$ cat config.mk
export PLATFORM = ihp-sg13g2
export DESIGN_NAME = roll_scheduler
export DESIGN_NICKNAME = d
export VERILOG_FILES = /design/src/rtl/roll_pkg.sv /design/src/rtl/lcg_step.sv /design/src/rtl/roll_scheduler.sv
export SDC_FILE = /design/constraint.sdc
export NUM_CORES = 1
export LEC_CHECK = 0
export BUFFER_PORTS_ARGS = -buffer_cell sg13g2_buf_2
export CAP_MARGIN = 0
export CORE_MARGIN = 20
export CORE_UTILIZATION = 45
export DETAILED_ROUTE_END_ITERATION = 8
export SLEW_MARGIN = 0
export SYNTH_ARGS = -nofsm -noshare
export SYNTH_HDL_FRONTEND = slang
export SYNTH_SLANG_ARGS = --single-unit
export TNS_END_PERCENT = 50
$ cat constraint.sdc
create_clock -name i_clk -period 2.7 [get_ports i_clk]
set_input_delay 0.27 -clock i_clk [delete_from_list [all_inputs] [get_ports i_clk]]
set_output_delay 0.27 -clock i_clk [all_outputs]
set_load 0.05 [all_outputs]
$ cat src/rtl/roll_pkg.sv
// roll_pkg: shared LCG constants, channel state type and display-value extraction
package roll_pkg;
    localparam logic [30:0] LCG_MUL = 31'd1103515245;
    localparam logic [30:0] LCG_INC = 31'd12345;
    typedef enum logic [1:0] {IDLE, WAIT, REQ} ch_state_e;
    function automatic logic [3:0] extract(logic [30:0] s);
        return {s[15], s[14], s[3], s[13]};
    endfunction
endpackage

$ cat src/rtl/lcg_step.sv
// lcg_step: one combinational LCG advance plus the 4-bit value drawn from the new state
module lcg_step
    import roll_pkg::*;
(
    input  logic [30:0] state,
    output logic [30:0] next,
    output logic [3:0]  value
);
    assign next  = state * LCG_MUL + LCG_INC;
    assign value = extract(next);
endmodule

$ cat src/rtl/roll_scheduler.sv
// roll_scheduler: per-channel decelerating roll FSMs sharing one LCG through a round-robin arbiter
module roll_scheduler
    import roll_pkg::*;
#(
    parameter int N_CH       = 2,
    parameter int STEPS      = 13,
    parameter int BASE_TICKS = 12_500_000,
    parameter int CNT_W      = 32
) (
    input  logic              i_clk,
    input  logic              i_rst,
    input  logic [N_CH-1:0]   i_start,
    input  logic              i_seed_load,
    input  logic [30:0]       i_seed,
    output logic [4*N_CH-1:0] o_value,
    output logic [N_CH-1:0]   o_busy,
    output logic [N_CH-1:0]   o_done
);
    localparam int PW = N_CH > 1 ? $clog2(N_CH) : 1;
    logic [30:0]     lcg_r, lcg_nxt;
    logic [3:0]      lcg_val;
    logic [N_CH-1:0] req, gnt;
    logic [PW-1:0]   ptr, gidx, cand;
    lcg_step u_lcg (.state(lcg_r), .next(lcg_nxt), .value(lcg_val));
    // Walk from farthest to nearest so the channel closest after ptr wins
    always_comb begin
        gnt  = '0;
        gidx = ptr;
        cand = ptr;
        for (int i = N_CH; i >= 1; i--) begin
            cand = PW'((int'(ptr) + i) % N_CH);
            if (req[cand] && !i_seed_load) begin
                gidx = cand;
                gnt = '0;
                gnt[cand] = 1'b1;
            end
        end
    end
    always_ff @(posedge i_clk or negedge i_rst) begin
        if (!i_rst) begin
            lcg_r <= '0;
            ptr   <= PW'(N_CH - 1);
        end else begin
            lcg_r <= i_seed_load ? i_seed : (|gnt ? lcg_nxt : lcg_r);
            ptr   <= |gnt ? gidx : ptr;
        end
    end
    for (genvar c = 0; c < N_CH; c++) begin : g_ch
        ch_state_e        st, st_n;
        logic [3:0]       k, k_n, val_r;
        logic [CNT_W-1:0] tm, tm_n, ival;
        logic             fin, done_r;
        assign ival   = CNT_W'(BASE_TICKS) << (k >> 2);
        assign req[c] = (st == REQ) && !i_start[c];
        always_comb begin
            st_n = st;
            k_n  = k;
            tm_n = tm;
            fin  = 1'b0;
            if (i_start[c]) begin
                st_n = WAIT;
                k_n  = '0;
                tm_n = '0;
            end else if (st == WAIT) begin
                st_n = (tm == ival - 1'b1) ? REQ : WAIT;
                tm_n = tm + 1'b1;
            end else if (gnt[c]) begin
                fin  = (k == 4'(STEPS - 1));
                st_n = fin ? IDLE : WAIT;
                k_n  = k + 1'b1;
                tm_n = '0;
            end
        end
        always_ff @(posedge i_clk or negedge i_rst) begin
            if (!i_rst) begin
                st     <= IDLE;
                k      <= '0;
                tm     <= '0;
                done_r <= 1'b0;
                val_r  <= '0;
            end else begin
                st     <= st_n;
                k      <= k_n;
                tm     <= tm_n;
                done_r <= fin;
                val_r  <= gnt[c] ? lcg_val : val_r;
            end
        end
        assign o_busy[c]          = (st != IDLE);
        assign o_done[c]          = done_r;
        assign o_value[4*c +: 4]  = val_r;
    end
endmodule

==> results of run 1 <==
stage by stage:
| stage | hold slack [ns] | worst slack, ns | area, sq um | setup TNS [ns] | cells |
|---|---|---|---|---|---|
| 2_1_floorplan | 0.279 | 0.248 | 16500 | 0 | 1228 |
| 3_3_place_gp | 0.276 | -0.0549 | 17900 | -0.144 | 1424 |
| 3_5_place_dp | 0.277 | -0.110 | 17900 | -0.360 | 1424 |
| 4_1_cts | 0.115 | -0.00843 | 19000 | -0.00843 | 1479 |
| 5_1_grt | 0.101 | -0.174 | 19200 | -1.46 | 1491 |
| 6_report | 0.131 | 0.0305 | 19200 | 0 | 1491 |
metal layers:
| layer | part of all wire, % | wire length (um) | track usage, % | vias up |
|---|---|---|---|---|
| Metal1 | - | - | - | 4752 |
| Metal2 | 54 | 18200 | 21.8 | 4058 |
| Metal3 | 41 | 13700 | 12.1 | 253 |
| Metal4 | 4.8 | 1620 | 0.0323 | 0 |
| Metal5 | 0 | 0 | 0 | - |
tightest hold or removal path, cell delays in order:
cell and delay [ns]:
buf_2 0.06, nand2_1 0.03, o21ai_1 0.04
cell usage after synthesis (8+ instances only):
cell        n
nand2b_1   32
nor2_1    138
nor3_1     27
a21o_1     25
nor4_1     13
a22oi_1    34
inv_1      33
xor2_1     57
buf_2      21
mux2_1     18
nand3_1    52
buf_4       8
nand4_1    22
dfrbpq_1  103
and3_1     12
a221oi_1   14
o21ai_1   109
nand3b_1   19
nor2b_1    38
a21oi_1    68
xnor2_1   108
buf_1      63
or2_1      19
buf_8      10
and2_1     31
nand2_1   115
area by class of cell:
cell class | instances | area, sq um | share of cell area [%]
clock buffer | 17 | 749 | 3.90
inverter | 34 | 189 | 0.982
multi-input combinational | 985 | 10200 | 53.3
clock inverter | 9 | 49.0 | 0.255
sequential | 103 | 5060 | 26.3
timing repair buffer | 343 | 2940 | 15.3
how the worst max path moves through the flow:
stage | slack, ns | end | cells after the start
finish | 0.03 | g_ch[0].val_r[2] | 18
CTS | -0.008 | g_ch[1].val_r[2] | 17
detailed placement | -0.11 | g_ch[1].val_r[2] | 16
global route | -0.17 | lcg_r[10] | 22
floorplan | 0.25 | lcg_r[14] | 18
global placement | -0.05 | g_ch[0].val_r[2] | 17
registers in the layout (all words and copies together) (netlist names):
| register | count |
|---|---|
| g_ch.tm | 64 |
| lcg_r | 16 |
| g_ch.k | 8 |
| g_ch.val_r | 8 |
| g_ch.st | 4 |
| g_ch.done_r | 2 |
| ptr | 1 |
power groups by stage:
stage	Combinational, mW	Clock (mW)	Sequential, mW
floorplan	2.00	0	2.16
global placement	2.79	0	2.16
detailed placement	2.85	0	2.16
CTS	3.00	1.39	2.14
global route	3.45	1.44	2.14
finish	3.14	1.36	2.14
cells by family after synthesis:
kind of cell,share of synthesized area (%)
AOI/OAI and AO/OA,15.5
xor gates and xnor gates,14.5
buffers and inverters,8.27
DFF,30.5
muxes,1.97
and+or+nand+nor,29.2
what timing repair did:
item	4_1_cts	5_1_grt
gates resized for setup	24	35
setup buffers	29	22
hold endpoints to repair	0	0
setup endpoints to repair	8	14
pin swaps	26	58
==> results.sh, run 1 <==
export IMPL_drt_iter0_markers=518
export IMPL_grt_start_max_net_pins=17
export IMPL_leakagePower_nw=1160
export IMPL_place_port_buffers=32
export IMPL_cts_tree="built"
export IMPL_antenna_found_initial=0
export IMPL_detail_route_first_pass_iterations=4
export IMPL_number_of_buffers_on_the_longest_clock_path=2
export IMPL_timing_critical_path_arrival_ns=2.84
export IMPL_hold_path_endpoint="lcg_r[0]"
export IMPL_syn_to_final_growth_pct=16.2
export IMPL_regToRegStartpoint="lcg_r[6]"
export IMPL_register_to_register_setup_slack_ns=0.03
export IMPL_globalRouteTotalUtil_pct=8.21
export IMPL_run_status="finished, violations left"
export IMPL_p_int_mw=4.52
export IMPL_slew_violations=0
export IMPL_total_clock_buffers_created_by_cts=17
export IMPL_wl_per_cell_um=22.5
export IMPL_critical_path_top_cell_by_count="xnor2_1"
export IMPL_crit_path_start_kind="register"
export IMPL_dr_total_vias=9063
export IMPL_critical_path_slowest_cell="or4_1"
export IMPL_critical_path_startpoint="lcg_r[6]"
export IMPL_fin_crit_sh_pct=98.9
export IMPL_share_of_cells_above_drive_strength_1_pct=10.7
export IMPL_timing_hold_worst_start="i_seed[0]"
export IMPL_fp_dieArea_sq_um=53700
export IMPL_worst_r2r_path_depth=18
export IMPL_n_fill_cell=2120
export IMPL_worstSetupEndpointType="register"
export IMPL_drcViolationCount=0
export IMPL_gp_congestion=0.485
export IMPL_clock_power_share_pct=20.5
export IMPL_number_of_global_route_vias_before_repair=8787
export IMPL_switching_power_as_a_share_of_total_power_pct=31.8
export IMPL_crit_reg2reg_capture="g_ch[0].val_r[2]"
export IMPL_detail_route_vias_per_cell=6.08
export IMPL_kind_of_cell_adding_the_most_delay_to_the_critical_path="XOR/XNOR gates"
export IMPL_starting_density_pct=45.7
export IMPL_post_synth_main_area_contributors="dfrbpq_1 31%, xnor2_1 9.5%, nor2_1 6.1%, o21ai_1 6.0%, nand2_1 5.0%"
export IMPL_clk_insertion_delay_late_ns=0.30
export IMPL_drv_fanout=1
export IMPL_critical_path_peak_fanout=8
export IMPL_drv_cap=0
export IMPL_cts_root_buffer_cell="buf_8"
export IMPL_power_total_mw=6.64
export IMPL_worstPathCellList="buf_8 > buf_8 > buf_8 > nor2b_2 > buf_2 > o21ai_1 > and4_1 > nor2_2 > xnor2_1 > xnor2_1 > xor2_1 > xor2_1 > xor2_1 > xnor2_1 > a21oi_1 > or4_1 > xnor2_1 > o21ai_1"
export IMPL_grt_setup_unrepaired="true"
export IMPL_syn_mean_instance_area_sq_um=13.5
export IMPL_final_core_util_pct=53.1
export IMPL_maxClockFrequency_mhz=375
export IMPL_synth_cell_type_count=38
export IMPL_leading_cell_type_in_the_layout_fill_and_taps_excluded="buf_1"
export IMPL_drt_total_wl_um=33600
export IMPL_transition_time_at_the_pin_with_the_least_slew_margin_ns=0.355
export IMPL_synth_area_sq_um=16500
export IMPL_clock_sinks=103
export IMPL_clk_pin_slew_worst_setup_hold_paths_ns=0.03
export IMPL_placeableCoreArea_sq_um=36200
export IMPL_timing_hold_violations_final=0
export IMPL_top_ports=48
export IMPL_antenna_violating_nets_post_route=0
export IMPL_cellPowerDensity_nw_per_um2=345
export IMPL_clock_tree_htree_level_count=4
export IMPL_sequential_share_of_the_synthesized_area_pct=30.5
export IMPL_netlist_area_leader_share_pct=30.5
export IMPL_nNetsFinal=1520
export IMPL_power_combinational_fraction_pct=47.2
export IMPL_power_share_sequential_pct=32.3
export IMPL_finalWorstPathRequiredPeriod_ns=2.67
export IMPL_crit_path_max_incr_delay_ns=0.24
export IMPL_worstPathBufferInverterCount=4
export IMPL_count_of_synthesis_stage_warnings_from_yosys=1
export IMPL_worst_hold_path_num_cells=3
export IMPL_placement_rows=50
export IMPL_relSlewSlack_pct=85.9
export IMPL_final_setup_skew_ns=0.00885
export IMPL_die_w_um=232
export IMPL_worst_setup_path_type="register to register"
export IMPL_num_antenna_cells=0
export IMPL_first_pass_grt_wire_length_um=53800
export IMPL_synth_top_cell_by_area="dfrbpq_1"
export IMPL_hp_class="primary input to register"
export IMPL_synth_seq_cells=103
export IMPL_die_height_um=232
export IMPL_synthesis_instances=1228
export IMPL_place_hpwl_um=26500
export IMPL_failed_checks="max-fanout violations"
export IMPL_tap_cell_count=0
export IMPL_synth_flop_cell="dfrbpq_1"
export IMPL_peakVddDrop_mv=21.8
export IMPL_setup_violations=0
export IMPL_synthesis_nets=1264
export IMPL_cts_hold_buf=0
export IMPL_critPathRequiredTime_ns=2.87
export IMPL_sum_of_overflow_across_all_layers_after_global_routing=0
export IMPL_layout_cells_most_common_list="253 x buf_1, 134 x nor2_1, 114 x nand2_1, 109 x o21ai_1, 108 x xnor2_1"
export IMPL_power_switching_mw=2.11
(Power assumes the default switching activity.)
==> run 2, diff against run 1 <==
PLACE_DENSITY_LB_ADDON = 0.25   (was unset)
==> run 2 against run 1 <==
Compared with the run above:
- the run ends with max-fanout violations, negative setup slack unresolved
- utilization up 0.34 points
- setup slack worse by 0.12 ns
- non-clock buffer count up 22
- hold slack worse by 0.012 ns
- critical endpoint is now g_ch[1].val_r[0]
- clock skew up 0.011 ns
- highest routed layer is now Metal5
- combinational power about the same
- largest power group unchanged
==> results.sh, run 2 (synthesis results as in run 1) <==
export IMPL_run_status="finished, violations left"
export IMPL_failed_checks="max-fanout violations, negative setup slack"
export IMPL_timing_critical_path_arrival_ns=2.96
export IMPL_final_core_util_pct=53.4
export IMPL_die_w_um=232
export IMPL_cp_endpoint="g_ch[1].val_r[0]"
export IMPL_cts_hold_buf=0
export IMPL_critical_path_startpoint="lcg_r[3]"
export IMPL_detail_route_vias_per_cell=6.04
export IMPL_maxClockFrequency_mhz=359
export IMPL_leading_cell_type_in_the_layout_fill_and_taps_excluded="buf_1"
export IMPL_design_area_sq_um=19300
export IMPL_slew_violations=0
export IMPL_layout_cells_most_common_list="270 x buf_1, 135 x nor2_1, 113 x nand2_1, 109 x o21ai_1, 108 x xnor2_1"
export IMPL_detail_route_first_pass_iterations=5
export IMPL_top_ports=48
export IMPL_crit_path_start_kind="register"
export IMPL_grt_setup_unrepaired="true"
export IMPL_metal3RoutedLength_um=13900
export IMPL_n_fill_cell=2144
export IMPL_groute_layer_metal4_usage_pct=0.0647
export IMPL_clock_tree_htree_level_count=4
export IMPL_relSlewSlack_pct=83.6
export IMPL_starting_density_pct=45.7
export IMPL_wl_per_cell_um=22.2
export IMPL_timing_hold_violations_final=0
export IMPL_drcViolationCount=0
export IMPL_share_of_cells_above_drive_strength_1_pct=10.5
export IMPL_dr_total_vias=9143
export IMPL_worstPathCellList="buf_8 > buf_16 > buf_16 > buf_8 > xor2_1 > o21ai_1 > xor2_1 > nand2b_1 > buf_1 > buf_1 > a21oi_1 > nor4_1 > nor4_2 > xor2_1 > buf_1 > xnor2_1 > xor2_1 > xnor2_1 > xnor2_1 > buf_1 > a21oi_1"
export IMPL_placement_rows=50
export IMPL_largest_register_ffs=64
export IMPL_globalRouteTotalUtil_pct=8.31
export IMPL_crit_reg2reg_capture="g_ch[1].val_r[0]"
export IMPL_critical_path_peak_fanout=7
export IMPL_placeableCoreArea_sq_um=36200
export IMPL_clock_sinks=103
export IMPL_setup_violations=8
export IMPL_sum_of_overflow_across_all_layers_after_global_routing=0
export IMPL_number_of_global_route_vias_before_repair=8881
export IMPL_cts_root_buffer_cell="buf_8"
export IMPL_tap_cell_count=0
export IMPL_final_setup_skew_ns=0.0200
export IMPL_antenna_found_initial=0
export IMPL_fin_setup_tns_ns=-0.495
export IMPL_num_antenna_cells=0
export IMPL_register_to_register_setup_slack_ns=-0.09
export IMPL_final_critical_path_setup_slack_ns=-0.0864
export IMPL_worst_r2r_path_depth=21
export IMPL_fp_dieArea_sq_um=53700
export IMPL_drv_fanout=1
export IMPL_worstSetupEndpointType="register"
export IMPL_syn_to_final_growth_pct=16.9
export IMPL_first_pass_grt_wire_length_um=54300
export IMPL_power_total_mw=6.63
export IMPL_clk_insertion_delay_late_ns=0.31
export IMPL_grt_start_max_net_pins=17
export IMPL_detailroute_wirelength_metal4_um=1530
export IMPL_number_of_buffers_on_the_longest_clock_path=2
export IMPL_drv_cap=0
export IMPL_peakVddDrop_mv=24.3
export IMPL_crit_path_max_incr_delay_ns=0.24
export IMPL_place_port_buffers=32
export IMPL_antenna_violating_nets_post_route=0
export IMPL_grt_busiest_layer="Metal2"
export IMPL_die_height_um=232
export IMPL_metal2_usage_pct=21.8
export IMPL_worst_setup_path_type="register to register"
export IMPL_nNetsFinal=1542
export IMPL_cts_tree="built"
export IMPL_place_hpwl_um=26400
export IMPL_routed_length_on_metal2_um=18100
export IMPL_critical_path_slowest_cell="xor2_1"
export IMPL_regToRegStartpoint="lcg_r[3]"
export IMPL_groute_layer_metal3_usage_pct=12.4
export IMPL_reg_with_most_ffs="g_ch.tm"
export IMPL_drt_total_wl_um=33600
export IMPL_finalWorstPathRequiredPeriod_ns=2.79
export IMPL_hold_ws_ns=0.119
export IMPL_critPathRequiredTime_ns=2.87
export IMPL_drt_iter0_markers=443
export IMPL_cellPowerDensity_nw_per_um2=343
export IMPL_leakagePower_nw=1140
export IMPL_gp_congestion=0.481
export IMPL_clk_pin_slew_worst_setup_hold_paths_ns=0.03
export IMPL_biggestRegsByFlops="g_ch.tm (64), lcg_r (16)"
export IMPL_hp_class="primary input to register"
export IMPL_total_clock_buffers_created_by_cts=17
export IMPL_fin_crit_sh_pct=103
export IMPL_transition_time_at_the_pin_with_the_least_slew_margin_ns=0.411
export IMPL_placedInstanceArea_sq_um=17800
## run 2: changes by cell type in the layout (fill, tap and decap cells not counted), sizes merged
cell,previous run,this run
buf,360,382
## run 2: worst min path at each step
stage | depth (start not counted) | end | start | slack (ns)
floorplan | 2 | g_ch[1].tm[27] | g_ch[1].tm[27] | 0.28
global placement | 2 | g_ch[0].val_r[1] | g_ch[0].val_r[1] | 0.27
detailed placement | 2 | g_ch[0].val_r[1] | g_ch[0].val_r[1] | 0.28
CTS | 3 | lcg_r[2] | i_seed[2] | 0.11
global route | 3 | lcg_r[0] | i_seed[0] | 0.06
finish | 3 | lcg_r[0] | i_seed[0] | 0.12
## run 2: what timing repair did
item	4_1_cts	5_1_grt
setup buffers	38	21
gates resized for setup	25	36
pin swaps	42	54
endpoints found under the setup margin	10	10
## run 2: worst max-delay path: cells and delay by family, from the launching register on
family	cells	cell delay, ns
and+or+nand+nor	3	0.37
DFF	1	0.18
buffers and inverters	8	0.72
xor gates and xnor gates	7	1.08
AOI/OAI and AO/OA	3	0.32
## run 2: metal layers
layer / vias up / part of all wire, %
Metal3: 229 / 41
Metal5: - / 0.086
Metal2: 4104 / 54
Metal4: 2 / 4.6
Metal1: 4808 / -
## run 2: cell type report
| class | instances | area, sq um | area share (%) |
|---|---|---|---|
| clock buffer | 17 | 749 | 3.87 |
| clock inverter | 9 | 49.0 | 0.253 |
| timing repair buffer | 365 | 3080 | 15.9 |
| sequential | 103 | 5060 | 26.2 |
| inverter | 34 | 191 | 0.985 |
| multi-input combinational | 985 | 10200 | 52.8 |
## run 2: metrics by stage
step / std cells / setup slack (ns)
floorplan: 1228 / 0.248
global placement: 1431 / -0.0852
detailed placement: 1431 / -0.165
CTS: 1494 / -0.0702
global route: 1513 / -0.352
finish: 1513 / -0.0864
## run 2: power by group
part / switching, mW / total, mW / internal [mW]
logic: 1.62 / 3.13 / 1.51
registers: 0.0301 / 2.14 / 2.11
clock network: 0.464 / 1.36 / 0.898
total: 2.11 / 6.63 / 4.52
==> run 3, diff against run 2 <==
TNS_END_PERCENT = unset   (was 50)
==> run 3 against run 2 <==
Compared with the run above:
- the run still ends with max-fanout violations, negative setup slack unresolved
- global-route usage about the same
- critical path depth down 1
- sequential power about the same
- register-to-register slack about the same
- combinational power about the same
- final area down 0.38%
- critical path type unchanged
- critical endpoint is now g_ch[0].val_r[2]
==> results.sh, run 3 (synthesis results as in run 1) <==
export IMPL_setup_violations=9
export IMPL_drv_fanout=1
export IMPL_critical_path_peak_fanout=7
export IMPL_drcViolationCount=0
export IMPL_critical_path_slowest_cell="xor2_1"
export IMPL_tap_cell_count=0
export IMPL_finalWorstPathRequiredPeriod_ns=2.79
export IMPL_placeableCoreArea_sq_um=36200
export IMPL_die_w_um=232
export IMPL_final_setup_skew_ns=0.0205
export IMPL_register_to_register_setup_slack_ns=-0.09
export IMPL_worstPathCellList="buf_8 > buf_16 > buf_16 > buf_8 > xor2_1 > o21ai_1 > buf_1 > xor2_1 > nand2b_1 > a21o_2 > and4_1 > nor4_2 > xor2_1 > nor2_1 > nand2b_1 > nand2b_1 > o21ai_1 > or4_1 > xnor2_1 > o21ai_1"
export IMPL_fp_dieArea_sq_um=53700
export IMPL_sum_of_overflow_across_all_layers_after_global_routing=0
export IMPL_n_fill_cell=2141
export IMPL_clk_pin_slew_worst_setup_hold_paths_ns=0.03
export IMPL_grt_start_max_net_pins=17
export IMPL_run_status="finished, violations left"
export IMPL_failed_checks="max-fanout violations, negative setup slack"
export IMPL_number_of_global_route_vias_before_repair=8880
export IMPL_drt_iter0_markers=436
export IMPL_antenna_violating_nets_post_route=0
export IMPL_regToRegStartpoint="lcg_r[3]"
export IMPL_grt_setup_unrepaired="true"
export IMPL_cellPowerDensity_nw_per_um2=343
export IMPL_slew_violations=0
export IMPL_clk_insertion_delay_late_ns=0.31
export IMPL_worst_r2r_path_depth=20
export IMPL_design_area_sq_um=19300
export IMPL_numPlacedInstances=1431
export IMPL_clock_tree_htree_level_count=4
export IMPL_multi_input_gate_area_in_the_final_layout_sq_um=10200
export IMPL_largest_register_ffs=64
export IMPL_peakVddDrop_mv=27.1
export IMPL_transition_time_at_the_pin_with_the_least_slew_margin_ns=0.410
export IMPL_layout_cells_most_common_list="273 x buf_1, 136 x nor2_1, 113 x nand2_1, 109 x o21ai_1, 108 x xnor2_1"
export IMPL_drv_cap=0
export IMPL_drt_total_wl_um=33500
export IMPL_leading_cell_type_in_the_layout_fill_and_taps_excluded="buf_1"
export IMPL_seqCellArea_sq_um=5060
export IMPL_nNetsFinal=1538
export IMPL_critical_path_startpoint="lcg_r[3]"
export IMPL_power_total_mw=6.60
export IMPL_wl_per_cell_um=22.2
export IMPL_worstSetupEndpointType="register"
export IMPL_final_critical_path_setup_slack_ns=-0.0904
export IMPL_reg_with_most_ffs="g_ch.tm"
export IMPL_cts_hold_buf=0
export IMPL_num_antenna_cells=0
export IMPL_timing_critical_path_arrival_ns=2.96
export IMPL_total_clock_buffers_created_by_cts=17
export IMPL_hp_class="primary input to register"
export IMPL_worst_setup_path_type="register to register"
export IMPL_leakagePower_nw=1150
export IMPL_place_hpwl_um=26400
export IMPL_share_of_cells_above_drive_strength_1_pct=9.68
export IMPL_timing_hold_worst_start="i_seed[0]"
export IMPL_biggestRegsByFlops="g_ch.tm (64), lcg_r (16)"
export IMPL_cts_root_buffer_cell="buf_8"
export IMPL_placement_rows=50
export IMPL_crit_reg2reg_capture="g_ch[0].val_r[2]"
export IMPL_gp_congestion=0.481
export IMPL_antenna_found_initial=0
export IMPL_die_height_um=232
export IMPL_timing_hold_violations_final=0
export IMPL_clock_sinks=103
export IMPL_syn_to_final_growth_pct=16.5
export IMPL_maxClockFrequency_mhz=358
export IMPL_cts_tree="built"
export IMPL_placedInstanceArea_sq_um=17800
export IMPL_crit_path_start_kind="register"
export IMPL_dr_total_vias=9104
export IMPL_relSlewSlack_pct=83.6
export IMPL_dpl_worst_slack_ns=-0.165
export IMPL_fin_cells=1509
export IMPL_first_pass_grt_wire_length_um=54300
export IMPL_top_ports=48
export IMPL_final_core_util_pct=53.2
export IMPL_detail_route_vias_per_cell=6.03
export IMPL_starting_density_pct=45.7
export IMPL_globalRouteTotalUtil_pct=8.32
export IMPL_hold_path_endpoint="lcg_r[0]"
export IMPL_critPathRequiredTime_ns=2.87
export IMPL_crit_path_max_incr_delay_ns=0.20
export IMPL_number_of_buffers_on_the_longest_clock_path=2
export IMPL_worst_hold_path_num_cells=3
export IMPL_fin_crit_sh_pct=103
export IMPL_place_port_buffers=32
export IMPL_detail_route_first_pass_iterations=5
run 3: cell types whose count changed in the layout (fill, tap and decap cells not counted), sizes merged:
cell and change:
buf -4
run 3: power by group:
group	switching [mW]	internal (mW)
logic	1.60	1.50
clock network	0.465	0.898
registers	0.0300	2.11
run 3: worst max path at each step:
| stage | slack (ns) | cells past startpoint | end |
|---|---|---|---|
| after floorplan | 0.25 | 18 | lcg_r[14] |
| after global placement | -0.09 | 17 | g_ch[0].val_r[2] |
| after detailed placement | -0.17 | 17 | g_ch[0].val_r[2] |
| after CTS | -0.07 | 19 | g_ch[0].val_r[2] |
| after global routing | -0.36 | 21 | g_ch[1].val_r[3] |
| final | -0.09 | 20 | g_ch[0].val_r[2] |
run 3: layout make-up:
class / count / share of cell area (%)
Clock inverter: 9 / 0.254
Multi-Input combinational cell: 985 / 52.9
Sequential cell: 103 / 26.3
Timing Repair Buffer: 361 / 15.7
Clock buffer: 17 / 3.89
Inverter: 34 / 0.989
run 3: metrics by stage:
stage | setup TNS [ns] | hold WS (ns)
final | -0.484 | 0.118
after global routing | -2.97 | 0.0623
after CTS | -0.138 | 0.108
after detailed placement | -0.806 | 0.277
after global placement | -0.347 | 0.274
after floorplan | 0 | 0.279
run 3: metal layers:
metal | GRT usage (%) | up-vias | wire (um)
Metal1 | - | 4801 | -
Metal4 | 0.0647 | 0 | 1420
Metal3 | 12.4 | 225 | 13800
Metal2 | 21.9 | 4078 | 18200
Metal5 | 0 | - | 0
run 3: repair_timing:
| item | in CTS | in global routing |
|---|---|---|
| resized for setup | 26 | 20 |
| setup buffers | 41 | 14 |
| endpoints found under the setup margin | 10 | 10 |
| pin swaps | 44 | 27 |
run 3: critical path, delay by kind of cell (launching register included):
family / cells / cell delay (ns)
buf+inv: 5 / 0.42
flops: 1 / 0.18
compound gates: 4 / 0.51
xor+xnor: 4 / 0.66
simple gates: 7 / 0.88
